`src/rtl/cmd_rx_pkg.sv`:
```
// Shared types and constants for the SUMP host-command assembler.
package cmd_rx_pkg;

  typedef enum logic [1:0] {
    IDLE = 2'd0,
    DATA = 2'd1,
    EXEC = 2'd2
  } state_t;

  localparam int unsigned LONG_CMD_BIT = 7;
  localparam int unsigned DATA_BYTES   = 4;

  localparam logic [7:0] OP_RESET = 8'h00;
  localparam logic [7:0] OP_RUN   = 8'h01;

endpackage

```
`src/rtl/cmd_rx_timeout.sv`:
```
// Inter-byte idle counter for long commands: clears on activity, expires after TIMEOUT_CYC idle cycles.
module cmd_rx_timeout #(
  parameter int unsigned TIMEOUT_CYC = 1_000_000,
  parameter int unsigned TW          = 20
) (
  input  logic i_clk,
  input  logic i_rst_n,
  input  logic i_active,
  input  logic i_accept,
  output logic o_expire
);

  localparam logic [TW-1:0] LAST_IDLE = TW'(TIMEOUT_CYC - 1);

  logic [TW-1:0] r_count;

  always_ff @(posedge i_clk or negedge i_rst_n) begin
    if (!i_rst_n) begin
      r_count <= '0;
    end else if (!i_active || i_accept) begin
      r_count <= '0;
    end else begin
      r_count <= r_count + TW'(1);
    end
  end

  // An accepted byte in the expiring cycle suppresses the timeout.
  assign o_expire = i_active && !i_accept && (r_count == LAST_IDLE);

endmodule

```
`src/rtl/cmd_rx.sv`:
```
// SUMP command framer: assembles 1-byte short / 5-byte long commands and strobes execute.
// Optional inter-byte timeout enabled by defining CMD_RX_TIMEOUT_EN.
module cmd_rx
  import cmd_rx_pkg::*;
#(
  parameter int unsigned TIMEOUT_CYC = 1_000_000,
  parameter int unsigned TW          = 20
) (
  input  logic        sys_clk,
  input  logic        sys_rst_n,
  input  logic [7:0]  rx_data,
  input  logic        rx_valid,
  output logic        rx_ready,
  output logic [7:0]  opcode,
  output logic [31:0] config_data,
  output logic        execute,
  output logic        cmd_abort
);

  state_t        r_state;
  state_t        w_next_state;
  logic [7:0]    r_shadow_op;
  logic [23:0]   r_shadow_data;
  logic [1:0]    r_idx;
  logic [7:0]    r_opcode;
  logic [31:0]   r_config;
  logic          w_accept;
  logic          w_last_byte;
  logic          w_expire;

  assign w_accept    = rx_valid && rx_ready;
  assign w_last_byte = (r_idx == 2'(DATA_BYTES - 1));

  // NOTE: sequential state uses non-blocking assignments only, so every
  // flop samples pre-edge values regardless of block evaluation order.
  always_ff @(posedge sys_clk or negedge sys_rst_n) begin
    if (!sys_rst_n) begin
      r_state <= IDLE;
    end else begin
      r_state <= w_next_state;
    end
  end

  // NOTE: the default assignment first keeps this block free of inferred latches.
  always_comb begin
    w_next_state = r_state;
    unique case (r_state)
      IDLE: begin
        if (w_accept) begin
          w_next_state = rx_data[LONG_CMD_BIT] ? DATA : EXEC;
        end
      end
      DATA: begin
        if (w_accept && w_last_byte) begin
          w_next_state = EXEC;
        end else if (w_expire) begin
          w_next_state = IDLE;
        end
      end
      EXEC:    w_next_state = IDLE;
      default: w_next_state = IDLE;
    endcase
  end

  always_comb begin
    rx_ready = (r_state != EXEC);
    execute  = (r_state == EXEC);
  end

  // NOTE: the shadow registers are small and the reset state is observable
  // (index must restart at 0), so they take the async reset like the rest.
  always_ff @(posedge sys_clk or negedge sys_rst_n) begin
    if (!sys_rst_n) begin
      r_shadow_op   <= '0;
      r_shadow_data <= '0;
      r_idx         <= '0;
      r_opcode      <= '0;
      r_config      <= '0;
    end else begin
      if (r_state == IDLE && w_accept) begin
        r_shadow_op <= rx_data;
        r_idx       <= '0;
        if (!rx_data[LONG_CMD_BIT]) begin
          r_opcode <= rx_data;
        end
      end
      if (r_state == DATA && w_accept) begin
        r_idx <= r_idx + 2'd1;
        // The final byte goes straight to the output so execute sees the full word.
        unique case (r_idx)
          2'd0:    r_shadow_data[7:0]   <= rx_data;
          2'd1:    r_shadow_data[15:8]  <= rx_data;
          2'd2:    r_shadow_data[23:16] <= rx_data;
          default: begin
            r_opcode <= r_shadow_op;
            r_config <= {rx_data, r_shadow_data};
          end
        endcase
      end
      if (w_expire) begin
        r_shadow_data <= '0;
        r_idx         <= '0;
      end
    end
  end

  assign opcode      = r_opcode;
  assign config_data = r_config;

`ifdef CMD_RX_TIMEOUT_EN
  logic w_in_data;
  logic r_cmd_abort;

  assign w_in_data = (r_state == DATA);

  cmd_rx_timeout #(
    .TIMEOUT_CYC (TIMEOUT_CYC),
    .TW          (TW)
  ) u_timeout (
    .i_clk    (sys_clk),
    .i_rst_n  (sys_rst_n),
    .i_active (w_in_data),
    .i_accept (w_accept),
    .o_expire (w_expire)
  );

  always_ff @(posedge sys_clk or negedge sys_rst_n) begin
    if (!sys_rst_n) begin
      r_cmd_abort <= 1'b0;
    end else begin
      r_cmd_abort <= w_expire;
    end
  end

  assign cmd_abort = r_cmd_abort;
`else
  logic w_unused_cfg;

  // Timeout parameters only matter when the counter is built.
  assign w_unused_cfg = ^{TIMEOUT_CYC, TW};
  assign w_expire     = 1'b0;
  assign cmd_abort    = 1'b0;
`endif

endmodule

```
`config.mk`:
```
export PLATFORM = asap7
export DESIGN_NAME = cmd_rx
export DESIGN_NICKNAME = d
export VERILOG_FILES = /design/src/rtl/cmd_rx_pkg.sv /design/src/rtl/cmd_rx_timeout.sv /design/src/rtl/cmd_rx.sv
export SDC_FILE = /design/constraint.sdc
export NUM_CORES = 1
export LEC_CHECK = 0
export BUFFER_PORTS_ARGS = -buffer_cell BUFx3_ASAP7_75t_R
export CAP_MARGIN = 40
export CORE_MARGIN = 3
export CORE_UTILIZATION = 40
export CORNER = BC
export CTS_BUF_LIST = BUFx16f_ASAP7_75t_R
export CTS_CLUSTER_DIAMETER = 40
export DETAILED_ROUTE_END_ITERATION = 8
export SLEW_MARGIN = 25
export SYNTH_ARGS = -nofsm -noshare
export SYNTH_HDL_FRONTEND = slang
export SYNTH_SLANG_ARGS = --single-unit
```
`constraint.sdc`:
```
# times in ps, capacitances in fF
create_clock -name sys_clk -period 200 [get_ports sys_clk]
set_clock_uncertainty 15 [all_clocks]
set_input_delay 50 -clock sys_clk [delete_from_list [all_inputs] [get_ports sys_clk]]
set_output_delay 50 -clock sys_clk [all_outputs]
set_load 3 [all_outputs]
```
==> impl_results.md, run 1 <==
* Number of buffers on the longest clock path at 2
* Yosys cell types at 28
* Setup tns final at 0 ps
* Sequential cell area at a little under 30 um^2
* TritonCTS clock tree: done
* Count of filler cells inserted in the layout at 653
* Data arrival time at the worst-slack endpoint at roughly 200 ps
* Sequential-to-total area share from yosys stat at 0.545
* Post-detailed-placement half-perimeter wirelength at between 800 and 900 um
* DRT Pass-1 Iters at 4
* Slew at the pin closest to its max-slew limit at around 61 ps
* Summed area of non-filler cells in the final layout at 65.9 um^2
* Max Fclk at roughly 5200 MHz
* Maximum Capacitance Violations at 0
* Synth Warn # at 1
* Total Routed Length at between 1000 and 1500 um
* Ports placed on the boundary at 54
* Maximum level of the CTS H-tree at 3
* Starting DRT DRC Count at around 110
* Final estimated routing congestion in global placement at between 0.5 and 0.6
* Ratio of cells with drive above 1 in the final layout at 0.315
* Average via count per standard cell at between 6 and 7
* Final Hold Slack at approximately 0.35 ps
* Die area at roughly 310 um^2
* Final routed wire length divided by cell count at 2.17 um
* Buffers on Ports at 52
* Post-synthesis register bit count at 76
* Number of sinks on the clock net at between 70 and 80
* Leakage at approximately 30 nW
* Height of the die at approximately 17 um
* Maximum vdd ir drop at about 11,000 uV
* Fin nets at approximately 500
* Area used by multi-input combinational logic at about 18 um^2
* Cell Pwr Density at 47,800 mW/mm^2
* Syn Inst Count at 360
* Most numerous cell types in the synthesized netlist: DFFASRHQNx1, INVx1, OA21x2, AO21x1, OR4x1
* Unrepaired setup endpoints after global routing: no
* Most area-consuming cells after synthesis: DFFASRHQNx1, OA21x2, INVx1
* Asr flop ratio synth at 1.00
* Tcrit/Tclk final at 0.958
* Max transition margin at 0.811
* Vias in the first global route at 3,498
* Number of clock buffers inserted by TritonCTS at 9
* DRC errors left at 0
* Synthesized cell area at roughly 53 um^2
* Finish-stage setup viols at 0
* Overall die width at 17.5 um
* Max FO, Critical Path at 11
* Overall global routing resource usage at 0.0496
* Final ANT Viol Nets at 0
* Crit path time final at about 190 ps
* Min-Delay Path Class: primary input to async pin
* Largest net degree at the start of global routing at 39
* Startpoint types: flop
* Antenna cell count at 0
* CP Data Required Time at roughly 210 ps
* CTS clk-pin slew, worst paths at ~8.6 ps
* Standard cell core area at about 130 um^2
* Top-area cell type share of the netlist area at 0.545
* Cell Rows at ~40
* Worst skew pair latency at 38 ps
* Overflow left after global routing at 0
* Layout area overhead at 24.8%
* Top FF cell, synth: DFFASRHQNx1
* Run status: complete, no violations
* Placed Area at approximately 62 um^2
* Mean instance size in the synthesized netlist at about 0.15 um^2
* Vias post-DR at a little under 4k
* Kind of critical path: flop to flop
* Wire length of the first global-routing pass at 1910 um
* CTS Root Buffer Type: BUFx16f
* Critical path endpoint category: flop
* Starting utilization of the core area at 0.417
* Max-slew violation count at 0
* Final hold viol count at 0
* Top cell type by total area after synthesis: DFFASRHQNx1
[flip-flops by register name, summed over array words and instances, names as in the netlist]
signal / flops
config_data: 32
opcode: 8
r_idx: 2
r_shadow_data: 24
r_shadow_op: 8
r_state: 2
[timing repair]
item                       CTS  global route
setup buffers                3             2
resized for setup            1             0
setup endpoints to repair    2             6
gates cloned                 1             0
hold buffers                 0             0
pin swaps                    0             1
[metrics by stage]
stage               cells  total power, W  utilization  setup WS (ps)
finish                574         0.00315        0.520           8.38
global route          574         0.00326        0.520           2.70
CTS                   573         0.00317        0.520           1.13
detailed placement    553         0.00248        0.491           7.97
global placement      553         0.00247        0.491           9.43
floorplan             435         0.00211            -           17.0
[worst max-delay path: stages (launching register included)]
cell and delay, ps:
DFFASRHQNx1 48, BUFx3 21, BUFx3 21, NAND3x2 28
BUFx3 25, AO21x1 17
[power breakdown]
group | total, W | internal, W | switching [W]
clock | 0.000673 | 0.000420 | 0.000253
sequential | 0.00110 | 0.000994 | 0.000104
combinational | 0.00138 | 0.000645 | 0.000732
total | 0.00315 | 0.00206 | 0.00109
[cells by family after synthesis]
group / after synthesis / synth area share
AOI/OAI and AO/OA: 85 / 0.163
DFF: 76 / 0.545
and+or+nand+nor: 87 / 0.176
buffers and inverters: 110 / 0.115
other: 2 / 0.00166
[cell usage in the layout (no fill, tap or decap)]
| cell type | count |
|---|---|
| OR3x2 | 1 |
| NAND2x2 | 1 |
| AND3x2 | 1 |
| AND2x2 | 7 |
| NOR2x2 | 1 |
| NAND3x2 | 1 |
| BUFx6f | 4 |
| NOR2x1 | 1 |
| AND4x1 | 18 |
| OR5x1 | 16 |
| OR4x1 | 25 |
| TIELOx1 | 1 |
| OR2x2 | 2 |
| NAND2x1 | 2 |
| AND2x4 | 1 |
| TIEHIx1 | 76 |
| OA21x2 | 48 |
| BUFx2 | 1 |
| AND5x1 | 8 |
| INVx1 | 76 |
| AO221x1 | 7 |
| INVx3 | 1 |
| OA211x2 | 1 |
| INVx4 | 1 |
| DFFASRHQNx1 | 76 |
| AOI21x1 | 1 |
| INVx2 | 6 |
| BUFx16f | 9 |
| AO21x1 | 28 |
| AND3x1 | 2 |
| BUFx3 | 69 |
[per-layer routing]
layer / wire length [um] / global-route usage / up-vias / share of wire
M7: 0 / 0 / - / 0
M6: 0 / 0 / 0 / 0
M5: 64 / 0.0206 / 0 / 0.051
M4: 132 / 0.0224 / 60 / 0.11
M3: 581 / 0.0938 / 224 / 0.47
M2: 467 / 0.106 / 2190 / 0.38
M1: - / - / 1410 / -
[final cells by class]
class,instances,share of cell area
Tap cell,82,0.0363
Timing Repair Buffer,74,0.102
Multi-Input combinational cell,172,0.272
Clock buffer,9,0.0438
Clock inverter,7,0.00686
Tie cell,77,0.0511
Sequential cell,76,0.437
Inverter,77,0.0513
[worst paths after layout]
path	startpoint	endpoint	slack (ps)	cells after the start
max in group asynchronous	sys_rst_n	opcode[0]$_DFF_PN0_	114	2
min	sys_rst_n	r_shadow_data[9]$_DFFE_PN0P_	0.4	1
min reg2reg	r_shadow_op[7]$_DFFE_PN0P_	r_shadow_op[7]$_DFFE_PN0P_	26	1
min in group sys_clk	rx_data[6]	opcode[6]$_DFF_PN0_	19	2
max	r_state[0]$_DFFE_PN0P_	r_shadow_op[2]$_DFFE_PN0P_	8	5
max reg2reg	r_state[0]$_DFFE_PN0P_	r_shadow_op[2]$_DFFE_PN0P_	8	5
Power figures use the tool's default switching activity.
==> run 2: changes to the inputs <==
--- a/config.mk
+++ b/config.mk
@@ -13,6 +13,7 @@
 export CTS_BUF_LIST = BUFx16f_ASAP7_75t_R
 export CTS_CLUSTER_DIAMETER = 40
 export DETAILED_ROUTE_END_ITERATION = 8
+export SETUP_SLACK_MARGIN = 15.0
 export SLEW_MARGIN = 25
 export SYNTH_ARGS = -nofsm -noshare
 export SYNTH_HDL_FRONTEND = slang
==> run 2 against run 1 <==
Effect of this change: combinational power rose by 4%; largest cell class unchanged; hold slack improved by 0.68 ps; clock power about the same; sequential share of layout area decreased by 0.63 points; global-route usage about the same; via count down 0.54%; maximum frequency fell by 1.1%; first-iteration DRC count down 27%; routed wire length increased by 0.56%; utilization is 0.76 points higher.
==> impl_results.md, run 2 (synthesis results as in run 1) <==
* Run status: complete, no violations
* TritonCTS clock tree: done
* Crit. Startpoint: r_state[0]$_DFFE_PN0P_
* CTS clk-pin slew, worst paths at 9 ps
* Buffers on Ports at 52
* Total Routed Length at about 1300 um
* Largest net degree at the start of global routing at 39
* Ports placed on the boundary at 54
* Final hold viol count at 0
* Max Fclk at roughly 5200 MHz
* Max stage delay on crit path at between 40 and 50 ps
* Worst setup path endpoint: execute
* Cell at the slowest stage of the critical path: DFFASRHQNx1
* Overall global routing resource usage at 0.0499
* GR Util M3 at 0.0949
* Starting DRT DRC Count at between 80 and 90
* M3 wirelength from detailed routing at roughly 580 um
* Launch instance of the worst register-to-register path: r_state[1]$_DFFE_PN0P_
* Fin nets at between 500 and 600
* Final ANT Viol Nets at 0
* Placement-stage worst setup slack at roughly 8 ps
* Starting utilization of the core area at 0.417
* Layout area overhead at 26.6%
* Crit path time final at 194 ps
* Commonest cells after routing, fill and taps aside: INVx1, DFFASRHQNx1, TIEHIx1
* Global-route layer with the greatest usage: M2
* Vias post-DR at around 3.9k
* Worst skew pair latency at roughly 38 ps
* Cell Pwr Density at between 40,000 and 50,000 mW/mm^2
* Slew at the pin closest to its max-slew limit at 56.0 ps
* Routed length on M4 at 136 um
* Count of filler cells inserted in the layout at 657
* Tcrit/Tclk final at 0.968
* Cell Rows at just over 40
* Ratio of cells with drive above 1 in the final layout at 0.326
* Reg-to-reg endpoint: config_data[4]$_DFFE_PN0P_
* DRC errors left at 0
* M4 capacity usage during global routing at 0.0218
* Die area at 306 um^2
* Height of the die at 17.5 um
* Max reg flops at 32
* Power after layout at between 0.003 and 0.004 W
* Cells traversed along the worst timing path: BUFx6f > NAND2x2 > INVx1 > BUFx3
* Final estimated routing congestion in global placement at ~0.55
* R2r setup slk at between 10 and 15 ps
* Post-detailed-placement half-perimeter wirelength at just under 900 um
* Number of cells on the worst reg-to-reg path at 5
* Overflow left after global routing at 0
* Data arrival time at the worst-slack endpoint at 129 ps
* M2 Routed Length at 469 um
* Maximum level of the CTS H-tree at 3
* Sequential cell area at slightly below 30 um^2
* Number of sinks on the clock net at 76
* Final Hold Slack at 1.03 ps
* Worst-case setup margin in the final layout at 6.32 ps
* Maximum Capacitance Violations at 0
* Finish-stage setup viols at 0
* Average via count per standard cell at between 6 and 7
* Summed area of non-filler cells in the final layout at approximately 67 um^2
* Max transition margin at 0.825
* Wire length of the first global-routing pass at between 1500 and 2000 um
* Standard cell core area at 127 um^2
* CP Data Required Time at 135 ps
* Kind of critical path: flop to output port
* Leakage at approximately 31 nW
* Number of buffers on the longest clock path at 2
* Area used by multi-input combinational logic at ~18 um^2
* Startpoint types: flop
* Setup tns final at 0 ps
* Min-Delay Path Class: primary input to async pin
* Number of clock buffers inserted by TritonCTS at 9
* Unrepaired setup endpoints after global routing: yes
* Maximum vdd ir drop at about 11,000 uV
* M2 Track Usage GR at 0.107
* Max FO, Critical Path at 2
* Vias in the first global route at approximately 3.5k
* Critical path endpoint category: output port
* DRT Pass-1 Iters at 4
* Overall die width at around 17 um
* Placed Area at 62.2 um^2
* CTS Root Buffer Type: BUFx16f
* Final routed wire length divided by cell count at between 2 and 2.5 um
* Max-slew violation count at 0
* Antenna cell count at 0
-- run 2: what timing repair did --
item / 4_1_cts / 5_1_grt
pin swaps: 1 / 1
hold buffers: 0 / 0
gates resized for setup: 4 / 5
setup buffers: 6 / 1
gates cloned: 2 / 1
endpoints found under the setup margin: 39 / 62
-- run 2: worst min path at each step --
stage	startpoint	to	slack, ps	depth (start not counted)
6_report	sys_rst_n	r_shadow_data[12]$_DFFE_PN0P_	1	1
5_1_grt	sys_rst_n	r_shadow_data[9]$_DFFE_PN0P_	0.9	1
4_1_cts	sys_rst_n	r_shadow_data[12]$_DFFE_PN0P_	0.5	1
3_5_place_dp	r_shadow_op[7]$_DFFE_PN0P_	r_shadow_op[7]$_DFFE_PN0P_	26	1
3_3_place_gp	r_shadow_op[7]$_DFFE_PN0P_	r_shadow_op[7]$_DFFE_PN0P_	26	1
2_1_floorplan	sys_rst_n	config_data[0]$_DFFE_PN0P_	18	0
-- run 2: power by group --
group	leakage [nW]	internal (W)	switching, W
registers	8.87	0.000994	0.0000919
logic	19.1	0.000674	0.000760
clock network	3.21	0.000421	0.000252
total	31.2	0.00209	0.00110
-- run 2: per-layer routing --
metal | share of wire | vias to the layer above
M1 | - | 1422
M2 | 0.37 | 2157
M3 | 0.46 | 225
M4 | 0.11 | 55
M5 | 0.050 | 4
M6 | 0 | 0
M7 | 0 | -
-- run 2: metrics by stage --
step,utilization,instances
after global routing,0.528,579
after global placement,0.491,553
after CTS,0.526,577
after detailed placement,0.491,553
after floorplan,-,435
final,0.528,579
-- run 2: worst max-delay path: cells and delay by family (launching register included) --
family / cells / cell delay (ps)
flip-flops: 1 / 45
buffers and inverters: 3 / 38
AND/OR/NAND/NOR: 1 / 8
-- run 2: final cells by class --
class | count | share of cell area
clock inverters | 7 | 0.00676
well taps | 82 | 0.0357
flip-flops and latches | 76 | 0.431
repair buffers | 77 | 0.107
multi-input cells | 174 | 0.275
tie cells | 77 | 0.0503
inverters | 77 | 0.0506
clock buffers | 9 | 0.0432
==> run 3: changes to the inputs <==
==> constraint.sdc (replaced) <==
# times in ps, capacitances in fF
create_clock -name sys_clk -period 226 [get_ports sys_clk]
set_clock_uncertainty 15 [all_clocks]
set_input_delay 56.5 -clock sys_clk [delete_from_list [all_inputs] [get_ports sys_clk]]
set_output_delay 56.5 -clock sys_clk [all_outputs]
set_load 3 [all_outputs]
==> run 3 against run 2 <==
Effect of this change: final cell count shrank 1.6%; count of clock-buffer cells in the layout is the same; die area is the same; non-clock buffer count shrank 7; power shrank 14%; cell area shrank 2.4%.
==> impl_results.md, run 3 (synthesis results as in run 1) <==
* Max FO, Critical Path at 4
* Total Routed Length at roughly 1200 um
* Finish-stage setup viols at 0
* Count of filler cells inserted in the layout at about 710
* Ports placed on the boundary at 54
* Final estimated routing congestion in global placement at about 0.57
* Vias post-DR at 3,784
* Number of buffers on the longest clock path at 2
* Maximum Capacitance Violations at 0
* DRC errors left at 0
* Height of the die at between 15 and 20 um
* Routed length on M4 at 125 um
* Min-Delay Path Class: primary input to async pin
* Final Hold Slack at between 9 and 10 ps
* CP Data Required Time at 155 ps
* Starting utilization of the core area at 0.417
* DRT Pass-1 Iters at 4
* Overflow left after global routing at 0
* Average via count per standard cell at 6.64
* Final ANT Viol Nets at 0
* M2 Routed Length at between 400 and 500 um
* Unrepaired setup endpoints after global routing: no
* Max transition margin at 0.764
* Layout area overhead at 23.5%
* Worst skew pair latency at about 38 ps
* Area used by multi-input combinational logic at 17.9 um^2
* TritonCTS clock tree: done
* Ratio of cells with drive above 1 in the final layout at 0.301
* Startpoint types: flop
* Maximum vdd ir drop at about 9400 uV
* Post-detailed-placement half-perimeter wirelength at between 800 and 900 um
* Leakage at between 20 and 30 nW
* Setup tns final at 0 ps
* Overall die width at 17.5 um
* Max Fclk at approximately 5000 MHz
* Final hold viol count at 0
* Tcrit/Tclk final at 0.893
* Sequential cell area at between 20 and 30 um^2
* Commonest non-fill, non-tap cell in the layout: INVx1
* Data arrival time at the worst-slack endpoint at ~130 ps
* Maximum level of the CTS H-tree at 3
* Slew at the pin closest to its max-slew limit at around 76 ps
* Cell Rows at 41
* Die area at a little over 300 um^2
* Post-CTS Setup Bufs at 4
* Hold buffer count at CTS at 0
* CTS clk-pin slew, worst paths at 9 ps
* Starting DRT DRC Count at between 100 and 150
* Largest net degree at the start of global routing at 38
* Overall global routing resource usage at 0.0477
* Number of clock buffers inserted by TritonCTS at 9
* Buffers on Ports at 52
* Crit path time final at between 200 and 250 ps
* Max-slew violation count at 0
* Kind of critical path: flop to output port
* Final routed wire length divided by cell count at 2.07 um
* Standard cell core area at 127 um^2
* Commonest cells after routing, fill and taps aside: INVx1, DFFASRHQNx1, TIEHIx1
* Run status: complete, no violations
* M3 wirelength from detailed routing at 528 um
* Placement-stage worst setup slack at 20.5 ps
* Antenna cell count at 0
* Wire length of the first global-routing pass at 1850 um
* Cell Pwr Density at roughly 42,000 mW/mm^2
* CTS Root Buffer Type: BUFx16f
* Vias in the first global route at ~3.5k
* Max reg flops at 32
* Number of sinks on the clock net at between 70 and 80
* Worst-case setup margin in the final layout at 24.1 ps
* Critical path endpoint category: output port
* Quantity of gates resized following cts at 0
* Fin nets at slightly below 500
## run 3: area by class of cell
type | count | share of cell area
clock buffers | 9 | 0.0442
flip-flops and latches | 76 | 0.441
well taps | 82 | 0.0366
clock inverters | 7 | 0.00558
multi-input cells | 172 | 0.274
inverters | 77 | 0.0518
repair buffers | 70 | 0.0947
tie cells | 77 | 0.0516
## run 3: where the power goes
part           switching, W  internal (W)
sequential        0.0000847      0.000880
clock              0.000211      0.000368
combinational      0.000643      0.000561
## run 3: path summary, 6_finish.rpt
path | cells past startpoint | from | slack, ps | end
worst max register to register | 4 | r_idx[0]$_DFFE_PN0P_ | 25 | config_data[8]$_DFFE_PN0P_
worst max-delay path | 3 | r_state[0]$_DFFE_PN0P_ | 24 | execute
worst min-delay path | 1 | sys_rst_n | 9 | config_data[8]$_DFFE_PN0P_
worst min register to register | 1 | r_shadow_op[7]$_DFFE_PN0P_ | 27 | r_shadow_op[7]$_DFFE_PN0P_
max in group asynchronous | 2 | sys_rst_n | 130 | opcode[4]$_DFF_PN0_
min in group sys_clk | 2 | rx_data[6] | 26 | opcode[6]$_DFF_PN0_
## run 3: through the flow
step                      cells  total power, W  area [um^2]  utilization
after floorplan             435         0.00187         56.1            -
after global placement      550         0.00216         61.7        0.487
after detailed placement    550         0.00217         61.7        0.487
after CTS                   570         0.00277         65.3        0.515
after global routing        570         0.00285         65.3        0.515
final                       570         0.00275         65.3        0.515
## run 3: metal layers
layer  share of wire  global-route usage  vias to the layer above
M3              0.45              0.0839                      230
M7                 0                   0                        -
M4              0.11              0.0215                       58
M1                 -                   -                     1402
M2              0.38               0.106                     2094
M6                 0                   0                        0
M5             0.061              0.0235                        0
## run 3: critical path, stage by stage (launching register included)
cell and delay, ps:
DFFASRHQNx1 51, NAND2x1 18, INVx1 8, BUFx3 15
